[src/rtl/io_switch_in_port.sv]
// Slide-switch input port: two-stage synchronizer, per-bit debounce, packing into
// the two CPU input-port words, and a sticky "changed" flag cleared by CPU reads.
module io_switch_in_port #(
  parameter int N_SW       = 10,
  parameter int DEB_CYCLES = 500000,
  parameter int CNT_W      = 20
) (
  input  logic            clk,
  input  logic            reset,
  input  logic [N_SW-1:0] sw,
  input  logic            rd_ack,
  output logic [31:0]     in_port0,
  output logic [31:0]     in_port1,
  output logic            changed,
  output logic [N_SW-1:0] sw_stable
);

  localparam logic [CNT_W-1:0] LP_CNT_LAST = CNT_W'(DEB_CYCLES - 1);

  logic [N_SW-1:0]  r_s1;
  logic [N_SW-1:0]  r_s2;
  logic [N_SW-1:0]  r_stable;
  logic [CNT_W-1:0] r_cnt [N_SW];
  logic [N_SW-1:0]  w_upd_evt;
  logic             r_upd;

  // NOTE: sequential state uses non-blocking assignments so every flop samples
  // pre-edge values; blocking here would collapse the two synchronizer stages.
  always_ff @(posedge clk) begin
    if (reset) begin
      r_s1 <= '0;
      r_s2 <= '0;
    end else begin
      r_s1 <= sw;
      r_s2 <= r_s1;
    end
  end

  // NOTE: every combinational output gets a default first, so no path infers a latch.
  always_comb begin
    w_upd_evt = '0;
    for (int i = 0; i < N_SW; i++) begin
      w_upd_evt[i] = (r_s2[i] != r_stable[i]) && (r_cnt[i] == LP_CNT_LAST);
    end
  end

  // Each bit counts consecutive disagreeing cycles independently; any agreement restarts it.
  // NOTE: the counter array is small flop storage, not RAM, so it is reset explicitly.
  for (genvar g = 0; g < N_SW; g++) begin : g_deb
    always_ff @(posedge clk) begin
      if (reset) begin
        r_cnt[g]    <= '0;
        r_stable[g] <= 1'b0;
      end else if (r_s2[g] == r_stable[g]) begin
        r_cnt[g] <= '0;
      end else if (w_upd_evt[g]) begin
        r_stable[g] <= r_s2[g];
        r_cnt[g]    <= '0;
      end else begin
        r_cnt[g] <= r_cnt[g] + 1'b1;
      end
    end
  end

  // Update event is delayed one cycle so changed rises with the new in_port words.
  always_ff @(posedge clk) begin
    if (reset) begin
      r_upd     <= 1'b0;
      changed   <= 1'b0;
      in_port0  <= '0;
      in_port1  <= '0;
      sw_stable <= '0;
    end else begin
      r_upd     <= |w_upd_evt;
      in_port0  <= {27'b0, r_stable[9:5]};
      in_port1  <= {27'b0, r_stable[4:0]};
      sw_stable <= r_stable;
      if (r_upd) begin
        changed <= 1'b1;
      end else if (rd_ack) begin
        changed <= 1'b0;
      end
    end
  end

endmodule

[config.mk]
export PLATFORM = ihp-sg13g2
export DESIGN_NAME = io_switch_in_port
export DESIGN_NICKNAME = d
export VERILOG_FILES = /design/src/rtl/io_switch_in_port.sv
export SDC_FILE = /design/constraint.sdc
export NUM_CORES = 1
export LEC_CHECK = 0
export ABC_AREA = 1
export BUFFER_PORTS_ARGS = -buffer_cell sg13g2_buf_1
export CELL_PAD_IN_SITES_DETAIL_PLACEMENT = 2
export CELL_PAD_IN_SITES_GLOBAL_PLACEMENT = 2
export CORE_ASPECT_RATIO = 1.25
export CORE_MARGIN = 20
export CORE_UTILIZATION = 41
export CTS_BUF_LIST = sg13g2_buf_2
export CTS_CLUSTER_SIZE = 4
export DETAILED_ROUTE_END_ITERATION = 12
export GPL_ROUTABILITY_DRIVEN = 0
export PLACE_DENSITY_LB_ADDON = 0.1
export SETUP_SLACK_MARGIN = 0.4
export SKIP_LAST_GASP = 1
export SLEW_MARGIN = 20
export SYNTH_ARGS = -nofsm -noshare
export SYNTH_HDL_FRONTEND = slang
export SYNTH_SLANG_ARGS = --single-unit
[constraint.sdc]
create_clock -name clk -period 1.9 [get_ports clk]
set_clock_uncertainty 0.05 [all_clocks]
set_input_delay 0.095 -clock clk [delete_from_list [all_inputs] [get_ports clk]]
set_output_delay 0.095 -clock clk [all_outputs]
set_load 0.02 [all_outputs]
==> run metrics, run 1 <==
WEP type register data pin; sequential fraction of the synthesis area 0.578; initial antenna violation count 1; IO Port Bufs 33; CTS buffer count 79; Die Ht 290 µm; Post-Syn Area between 20000 and 25000 µm²; stopping stage global routing (5_1_grt); DP HPWL 26.5 mm; Synth Register Bits around 240; Avg Cell Area, Syn around 16 µm²; stop err [ERROR DPL-0033] detailed placement checks failed during check placement.; Ports 88; total clock sinks 242; largest net degree at the start of global routing 17; area leader, netlist dfrbpq_1; Post-Syn Instances between 1000 and 1500; clk root buf buf_2; Initial Util 0.418; Worst EP post-GRT repair r_cnt[9][4]$_SDFF_PN0_/D; Yosys top cell area share 0.578; Synth warnings 1; Clock H-tree levels 4; count of cell types in the netlist 28; status aborted with a tool error; maximum clock insertion buffer count 3; die boundary width 240 µm; FP Rows 65; Area contributors post-synth dfrbpq_1, nor3_1, nor2_1
## metrics by stage
| stage | TNS, ns | cell area, µm² | setup WS [ns] | cells | utilization |
|---|---|---|---|---|---|
| after detailed placement | -0.0110 | 22700 | -0.0110 | 1579 | 0.462 |
| after CTS | 0 | 27300 | 0.173 | 2122 | 0.556 |
| after global placement | 0 | 22700 | 0.103 | 1579 | 0.462 |
| after floorplan | 0 | 22700 | 0.275 | 1584 | - |
## logic make-up after synthesis
family,after synthesis,share of synthesized area
compound gates,32,0.0143
xor+xnor,14,0.00991
buf+inv,284,0.0832
flops,242,0.578
other cells,2,0.000708
simple gates,716,0.314
## cell usage after synthesis
master    instances
xnor2_1           4
nor2b_1          34
nand3b_1          6
inv_1           196
nand2b_1          7
tiehi             1
nor3_1          188
inv_2             1
nand3_1          32
a21o_1            1
nor3_2           24
nor4_1           20
or2_1             1
nor2_2           10
nand2_1          68
o21ai_1          11
nor2_1          233
nand2_2          34
and3_1            2
and2_1            9
nand4_1          26
a21oi_1          20
nor2b_2          18
nor4_2            4
buf_1            87
xor2_1           10
tielo             1
dfrbpq_1        242
## what timing repair did
action,CTS
setup endpoints to repair,112
hold endpoints to repair,11
pin swaps,105
setup buffers,429
hold buffers,11
gates resized for setup,86
==> run 2: changes to the inputs <==
==> config.mk (replaced) <==
export PLATFORM = ihp-sg13g2
export DESIGN_NAME = io_switch_in_port
export DESIGN_NICKNAME = d
export VERILOG_FILES = /design/src/rtl/io_switch_in_port.sv
export SDC_FILE = /design/constraint.sdc
export NUM_CORES = 1
export LEC_CHECK = 0
export ABC_AREA = 1
export BUFFER_PORTS_ARGS = -buffer_cell sg13g2_buf_1
export CORE_MARGIN = 20
export CORE_UTILIZATION = 30
export DETAILED_ROUTE_END_ITERATION = 12
export GPL_ROUTABILITY_DRIVEN = 0
export PLACE_DENSITY_LB_ADDON = 0.15
export SKIP_LAST_GASP = 1
export SLEW_MARGIN = 20
export SYNTH_ARGS = -nofsm -noshare
export SYNTH_HDL_FRONTEND = slang
export SYNTH_SLANG_ARGS = --single-unit
==> run metrics, run 2 <==
Reg with most FFs r_cnt; area leader, netlist dfrbpq_1; DP HPWL 20.7 mm (-22%); Sw Share 0.143; vias per inst ~4.8; fin crit period 1.87 ns; Post-Syn Instances 1290 (unchanged); fin crit share 0.985; Worst EP arrival 1.99 ns; Max Slew Vio Count 0; antenna-violating nets left 0; total clock sinks 242 (unchanged); status completed; Hold/Removal Path Class register to register; Worst-path clk slew ~0.03 ns; FP Rows 68 (+4.6%); vias in the first global route 8190; Die Ht 301 µm (+3.9%); Metal3 wire len 11.8 mm; Post-Layout Cell Count 1693; Finish-stage setup viols 0; VDD IR max 6440 µV; Hold Startpoint r_s1[4]; Static Leakage 2.71 µW; power share of the clock group 0.380; Final #Nets between 1500 and 2000; max reg flops 200; clk root buf buf_8; final hold vios 0; DP Cell Count 1575 (-0.25%); TritonCTS clock tree done; count of cell types in the netlist 28 (unchanged); CP Launch Type register; top-count cell post-synth dfrbpq_1; DR iter-0 viols 203; Sw Pwr approximately 1600 µW; Post-Syn Area 20500 µm² (unchanged); FF-to-FF Start r_cnt[1][0]; TAP cells 0; drt wl/cell 16.7 µm; Hold Path Stages 1; top cells by count, synth dfrbpq_1, nor2_1, inv_1; antenna cells 0; Required @ worst endpoint 2.02 ns; slew margin rel. 0.834; largest net degree at the start of global routing 9; worst hold margin approximately 0.20 ns; CP most frequent cell nor3_2; Register-to-Register Setup Slack 0.03 ns; IO Port Bufs 33 (unchanged); MaxCap Viol Count 0; Int Pwr 9840 µW; Comb pwr share 0.016; Clock H-tree levels 3 (-1); Synth warnings 1 (unchanged); Ports 88 (unchanged); sequential fraction of the synthesis area 0.578 (unchanged); maximum clock insertion buffer count 3 (unchanged); RSZ-0062 raised after global routing true; Synth Register Bits 242 (unchanged); Reg-to-Reg End r_cnt[1][19]; Worst Tran Pin Value 0.417 ns; critical path class register to register; CP peak stage delay about 0.21 ns; fmax around 530 MHz; max-fanout violation count 0; crit path cell chain nand2_2 -> nor3_2 -> nand4_1 -> buf_2 -> nor3_2 -> nand4_1 -> nor3_2 -> nand3_1 -> nor3_2 -> nand2_2 -> nand2_2 -> nor2b_2; CTS buffer count 40 (-49%); initial antenna violation count 0; fraction of layout instances using a drive strength above 1 0.0975; global-route wire length before repair 46.1 mm; Power Density 458 nW/µm²; die boundary width 301 µm (+26%); core box area 67100 µm²; Flop pwr share 0.604; reg2reg path depth 12; hold path endpoint r_s2[4]; Initial Util 0.305 (-0.112); Area Growth Syn to Fin 22.2%; GRT Util Overall 0.0408; Area contributors post-synth dfrbpq_1, nor3_1, nor2_1; router iterations before antenna repair 4; most common cell after layout, fill and taps aside tiehi; Crit. End Element register; DRT Wirelength 28.3 mm; worst skew pair latency just under 0.3 ns; Yosys top cell area share 0.578 (unchanged); GRT overflow 0; DRT Metal2 WL 16.4 mm; Slowest-stage cell, CP nor3_2; Max Fanout on Critical Path 4; Post-synth top flop dfrbpq_1; Avg Cell Area, Syn 15.9 µm² (unchanged); die area approximately 91000 µm²; Metal4 WL 82 µm; DRC Markers 0; via count 8048; most frequent cells in the layout tiehi, dfrbpq_1, nor2_1
-- run 2: cell families after synthesis --
kind of cell              Yosys count  synth area share
and+or+nand+nor                   716             0.314
other                               2          0.000708
DFF                               242             0.578
xor gates and xnor gates           14           0.00991
buffers and inverters             284            0.0832
AOI/OAI and AO/OA                  32            0.0143
-- run 2: layout make-up --
cell class | instances | area, µm²
clock buffers | 42 | 1710
multi-input cells | 762 | 7000
inverters | 197 | 1080
flip-flops and latches | 242 | 11900
tie cells | 296 | 2150
repair buffers | 154 | 1250
fillers | 4340 | 42100
-- run 2: worst max path at each step --
stage	from	end	slack [ns]
after floorplan	r_cnt[4][0]	r_cnt[4][17]	0.27
after global placement	r_cnt[9][0]	r_cnt[9][17]	0.11
after detailed placement	r_cnt[7][0]	r_cnt[7][19]	0.04
after CTS	r_cnt[7][0]	r_cnt[7][19]	0.02
after global routing	r_cnt[7][0]	r_cnt[7][18]	-0.11
final	r_cnt[1][0]	r_cnt[1][19]	0.03
-- run 2: power by group through the flow --
stage	Combinational [µW]	Sequential, µW	Clock [µW]
floorplan	155	6990	0
finish	185	6940	4360
CTS	177	6940	4500
detailed placement	163	6990	0
global placement	163	6990	0
global route	217	6940	4670
-- run 2: worst max-delay path, delay by kind of cell, from the launching register on --
kind          cells  cell delay, ns
simple gates     11            1.40
buf+inv           1            0.11
flops             1            0.18
-- run 2: metrics by stage --
| step | instance area, µm² | utilization | power [µW] | setup WS (ns) | TNS [ns] |
|---|---|---|---|---|---|
| after floorplan | 22600 | - | 7150 | 0.269 | 0 |
| after global placement | 22600 | 0.337 | 7160 | 0.108 | 0 |
| after detailed placement | 22600 | 0.337 | 7160 | 0.0397 | 0 |
| after CTS | 24500 | 0.365 | 11600 | 0.0212 | 0 |
| after global routing | 25100 | 0.373 | 11800 | -0.105 | -0.616 |
| final | 25100 | 0.373 | 11500 | 0.0290 | 0 |
-- run 2: timing repair --
item | 4_1_cts | 5_1_grt
endpoints found under the setup margin | 0 | 33
hold buffers | 11 | 0
setup buffers | 0 | 65
endpoints found under the hold margin | 11 | 0
gates resized for setup | 0 | 27
-- run 2: layer usage --
layer   share of wire  global-route usage  vias up
Metal5              0                   0        -
Metal4         0.0029                   0        0
Metal3           0.42              0.0677       20
Metal2           0.58              0.0987     3256
Metal1              -                   -     4772
(Power assumes the default switching activity.)
==> run 3: changes to the inputs <==
--- a/config.mk
+++ b/config.mk
@@ -5,7 +5,6 @@
 export SDC_FILE = /design/constraint.sdc
 export NUM_CORES = 1
 export LEC_CHECK = 0
-export ABC_AREA = 1
 export BUFFER_PORTS_ARGS = -buffer_cell sg13g2_buf_1
 export CORE_MARGIN = 20
 export CORE_UTILIZATION = 30
==> run metrics, run 3 <==
top-count cell post-synth dfrbpq_1; GRT overflow 0 (unchanged); sequential fraction of the synthesis area 0.561 (-0.0172); fin crit share 0.833 (-0.152); Post-Layout Cell Count 1474 (-13%); router iterations before antenna repair 4 (unchanged); max-fanout violation count 0 (unchanged); worst skew pair latency 0.29 ns (about the same); slew margin rel. 0.864 (+0.0308); crit path cell chain and4_1 -> nand2_1 -> nor4_1 -> or3_1 -> buf_1 -> nor2_1; maximum clock insertion buffer count 3 (unchanged); fraction of layout instances using a drive strength above 1 0.0346 (-0.0629); Clock H-tree levels 3 (unchanged); critical path class register to register; area leader, netlist dfrbpq_1; most frequent cells in the layout dfrbpq_1, tiehi, nor2_1; Metal3 wire len 12.3 mm (+4.0%); Die Ht 305 µm (+1.3%); TritonCTS clock tree done; VDD IR max 8190 µV (+27%); antenna cells 0 (unchanged); Worst Tran Pin Value 0.340 ns (-0.0773 ns); GRT Util Overall 0.0416 (+0.000765); Post-Syn Instances 1179 (-8.6%); Hold/Removal Path Class input pin to register; CP Launch Type register; Max Slew Vio Count 0 (unchanged); Post-synth top flop dfrbpq_1; Yosys top cell area share 0.561 (-0.0172); status completed; Worst EP arrival 1.70 ns (-0.29 ns); final core utilization 0.356 (-0.0172); vias in the first global route 7776 (-5.1%); count of cell types in the netlist 30 (+7.1%); CTS resizes 0 (unchanged); Setup TNS 0 ns (unchanged); CP Buf/Inv Count 1 (unchanged); total clock sinks 242 (unchanged); Worst-path clk slew 0.02 ns (about the same); Initial Util 0.306 (+0.000320); Reg with most FFs r_cnt; Metal4 WL 66 µm (-20%); Area Growth Syn to Fin 16.4%; initial antenna violation count 0 (unchanged); CTS buffer count 40 (unchanged); clk root buf buf_8; Ports 88 (unchanged); IO Port Bufs 33 (unchanged); Post-Syn Area 21100 µm² (+3.1%); Synth Register Bits 242 (unchanged); vias per inst 4.93 (+3.8%); FP Rows 69 (+1.5%); FF-to-FF Start r_cnt[8][0]; worst hold margin 0.0558 ns (-0.149 ns); filler cell count 4393 (+1.2%); Avg Cell Area, Syn 17.9 µm² (+13%); final hold vios 0 (unchanged); DRT Wirelength 28.7 mm (+1.2%); Synth warnings 1 (unchanged); Final #Nets 1487 (-13%); top cells by count, synth dfrbpq_1, nor2_1, xor2_1; MaxCap Viol Count 0 (unchanged); Static Leakage 2.87 µW (+6.0%); fin crit period 1.58 ns (-0.288 ns); CP peak stage delay 0.32 ns (+0.11 ns); TAP cells 0 (unchanged); Final Instance Area 24600 µm² (-1.8%); global-route wire length before repair 47.3 mm (+2.5%); Setup crit start r_cnt[8][0]; DR iter-0 viols 207 (+2.0%); Max Fanout on Critical Path 8 (+4); Slowest-stage cell, CP nor4_1; Crit. End Element register; Hold Startpoint reset; largest net degree at the start of global routing 9 (unchanged); dpl cell area 22700 µm² (+0.57%); Register-to-Register Setup Slack 0.32 ns (+0.29 ns); fmax 632 MHz (+18%); max reg flops 200 (unchanged); drt wl/cell 19.5 µm (+16%); Worst path top cell family by delay simple AND/OR/NAND/NOR gates; antenna-violating nets left 0 (unchanged); die area 93300 µm² (+2.7%); DP Cell Count 1421 (-9.8%); die boundary width 305 µm (+1.3%); DP HPWL 21.2 mm (+2.1%); via count 7274 (-9.6%); cts hold-fix bufs 11 (unchanged); Power Density 467 nW/µm² (+1.9%); DRC Markers 0 (unchanged); Required @ worst endpoint 2.02 ns (about the same); Finish-stage setup viols 0 (unchanged); Area contributors post-synth dfrbpq_1, nor2_1, xor2_1; core box area 69100 µm² (+3.0%); RSZ-0062 raised after global routing false; combined area of the multi-input logic cells 8000 µm² (+14%); DRT Metal2 WL 16.3 mm (-0.68%); Setup Buffers After CTS 0 (unchanged); Register Area 11900 µm² (-0.12%)
run 3: cell types whose count changed after synthesis, moves of 19 or more:
cell	change
nor3_1	-168
nand3_1	+22
nand4_1	+19
nand2_2	-34
inv_1	-162
xnor2_1	+89
nor3_2	-23
buf_2	+28
xor2_1	+96
run 3: path summary, 6_finish.rpt:
path / cells after the start / end
worst max register to register: 6 / r_cnt[8][15]
worst min register to register: 1 / r_s2[8]
worst max-delay path: 6 / r_cnt[8][15]
worst min-delay path: 2 / r_stable[5]
run 3: worst reg2reg max path: cells and delay by family (launching register included):
family / cells / stage delay (ns)
and+or+nand+nor: 5 / 1.00
DFF: 1 / 0.22
buffers and inverters: 1 / 0.20
run 3: cell type report:
class                   count  share of cell area
repair buffers             84              0.0290
tie cells                 296              0.0873
inverters                  34             0.00752
flip-flops and latches    242               0.482
multi-input cells         776               0.325
clock buffers              42              0.0695
run 3: stage by stage:
stage / total power (µW) / setup WS, ns
3_5_place_dp: 7160 / 0.290
6_report: 11500 / 0.317
5_1_grt: 11800 / 0.141
2_1_floorplan: 7150 / 0.552
4_1_cts: 11600 / 0.272
3_3_place_gp: 7160 / 0.283
run 3: power breakdown:
| group | switching (µW) | internal, µW | total [µW] |
|---|---|---|---|
| Combinational | 142 | 40.1 | 183 |
| Clock | 1500 | 2870 | 4370 |
| Sequential | 10.2 | 6930 | 6940 |
| Total | 1650 | 9840 | 11500 |
run 3: cell families (layout without fill, tap and decap cells):
kind of cell           Yosys count  count (layout)  share of synthesized area
flip-flops                     242             242                      0.561
buffers and inverters          159             160                     0.0600
multiplexers                     1               1                   0.000859
AND/OR/NAND/NOR                563             563                      0.235
XOR/XNOR                       199             199                      0.137
other                            2             296                   0.000687
AO/OA/AOI/OAI                   13              13                    0.00558
run 3: per-layer routing:
metal,up-vias,part of all wire,GRT usage
Metal4,0,0.0023,0
Metal2,2999,0.57,0.103
Metal1,4255,-,-
Metal3,20,0.43,0.0672
Metal5,-,0,0
==> run 4: changes to the inputs <==
==> constraint.sdc (replaced) <==
create_clock -name clk -period 1.6 [get_ports clk]
set_clock_uncertainty 0.05 [all_clocks]
set_input_delay 0.08 -clock clk [delete_from_list [all_inputs] [get_ports clk]]
set_output_delay 0.08 -clock clk [all_outputs]
set_load 0.02 [all_outputs]
==> run metrics, run 4 (synthesized netlist as in run 3, its figures left out) <==
status completed; Hold Startpoint reset; Int Pwr 11700 µW (+19%); Comb pwr share 0.016 (about the same); Crit. End Element register; power share of the clock group 0.379 (about the same); Flop pwr share 0.605 (about the same); global-route wire length before repair 46.1 mm (-2.5%); final core utilization 0.358 (+0.00200); core box area 69100 µm² (unchanged); Finish-stage setup viols 0 (unchanged); Worst EP arrival 1.56 ns (-0.14 ns); DRT Wirelength 28.3 mm (-1.3%); antenna cells 0 (unchanged); filler cell count 4423 (+0.68%); Static Leakage 2.86 µW (-0.35%); Max Fanout on Critical Path 5 (-3); Initial Util 0.306 (unchanged); Setup TNS 0 ns (unchanged); GRT Util Overall 0.0401 (-0.00146); Area Growth Syn to Fin 17.1%; max reg flops 200 (unchanged); slew margin rel. 0.869 (+0.00454); RSZ-0062 raised after global routing false; maximum clock insertion buffer count 3 (unchanged); FP Rows 69 (unchanged); CTS buffer count 40 (unchanged); Hold/Removal Path Class input pin to register; Worst Tran Pin Value 0.328 ns (-0.0114 ns); drt wl/cell 19.1 µm (-2.1%); Final #Nets 1498 (+0.74%); fraction of layout instances using a drive strength above 1 0.0431 (+0.00850); Setup Buffers After CTS 0 (unchanged); Required @ worst endpoint 1.71 ns (-0.31 ns); Die Ht 305 µm (unchanged); Register Area 11900 µm² (unchanged); Clock H-tree levels 3 (unchanged); fmax 689 MHz (+9.0%); fin crit share 0.908 (+0.0746); Sw Share 0.142 (-0.00136); MaxCap Viol Count 0 (unchanged); Setup crit start r_cnt[6][0]; CP most frequent cell nand4_1; largest net degree at the start of global routing 9 (unchanged); Sw Pwr 1940 µW (+17%); antenna-violating nets left 0 (unchanged); Power Density 551 nW/µm² (+18%); CP peak stage delay 0.24 ns (-0.08 ns); FF-to-FF Start r_cnt[6][0]; Worst-path clk slew 0.03 ns (about the same); via count 7260 (-0.19%); worst skew pair latency 0.29 ns (about the same); combined area of the multi-input logic cells 8000 µm² (unchanged); Max Slew Vio Count 0 (unchanged); DP HPWL 21.2 mm (+0.20%); most frequent cells in the layout dfrbpq_1, tiehi, nor2_1; TritonCTS clock tree done; DRC Markers 0 (unchanged); crit path cell chain and4_1 -> nand4_1 -> nor3_2 -> nand4_1 -> xor2_1 -> nor2_1; IO Port Bufs 33 (unchanged); die area 93300 µm² (unchanged); fin crit period 1.45 ns (-0.131 ns); vias per inst 4.89 (-0.93%); total clock sinks 242 (unchanged); Slowest-stage cell, CP nor3_2; final hold vios 0 (unchanged); CP Buf/Inv Count 0 (-1); vias in the first global route 7730 (-0.59%); critical path class register to register; VDD IR max 5570 µV (-32%); Worst path top cell family by delay simple AND/OR/NAND/NOR gates; TAP cells 0 (unchanged); Ports 88 (unchanged); Reg with most FFs r_cnt; CP Launch Type register; initial antenna violation count 0 (unchanged); die boundary width 305 µm (unchanged); router iterations before antenna repair 5 (+1); max-fanout violation count 0 (unchanged); clk root buf buf_8; GRT overflow 0 (unchanged); Power, Total 13600 µW (+19%); DR iter-0 viols 180 (-13%)
[run 4: power by group through the flow]
stage / Clock [µW] / Combinational (µW) / Sequential (µW)
after CTS: 5330 / 213 / 8240
after global routing: 5540 / 259 / 8240
after floorplan: 0 / 193 / 8300
final: 5170 / 222 / 8240
after global placement: 0 / 197 / 8310
after detailed placement: 0 / 197 / 8310
[run 4: cell type report]
type | instances | share of cell area
flip-flops and latches | 242 | 0.479
multi-input cells | 776 | 0.323
tie cells | 296 | 0.0868
clock buffers | 42 | 0.0691
repair buffers | 95 | 0.0344
inverters | 34 | 0.00748
[run 4: per-layer routing]
metal	up-vias	wire length (µm)	track usage
Metal5	-	0	0
Metal4	0	58	0
Metal3	19	11700	0.0639
Metal2	2963	16500	0.100
Metal1	4278	-	-
[run 4: per-stage QoR]
step                std cells  setup slack, ns  cell area (µm²)  hold WS [ns]
floorplan                1473            0.252            23300         0.120
global placement         1432            0.139            22900         0.182
detailed placement       1432            0.130            22900         0.185
CTS                      1485            0.109            24700        0.0430
global route             1485           0.0149            24700        0.0535
finish                   1485            0.148            24700        0.0624
[run 4: worst paths after layout]
| path | cells past startpoint | to | slack (ns) |
|---|---|---|---|
| hold reg to reg | 1 | r_s2[9] | 0.21 |
| hold / removal | 2 | in_port0[0] | 0.06 |
| setup reg to reg | 6 | r_cnt[6][18] | 0.15 |
| setup / recovery | 6 | r_cnt[6][18] | 0.15 |
[run 4: what timing repair did]
action	4_1_cts	5_1_grt
endpoints found under the setup margin	0	6
hold endpoints to repair	11	0
hold buffers	11	0
gates resized for setup	0	1
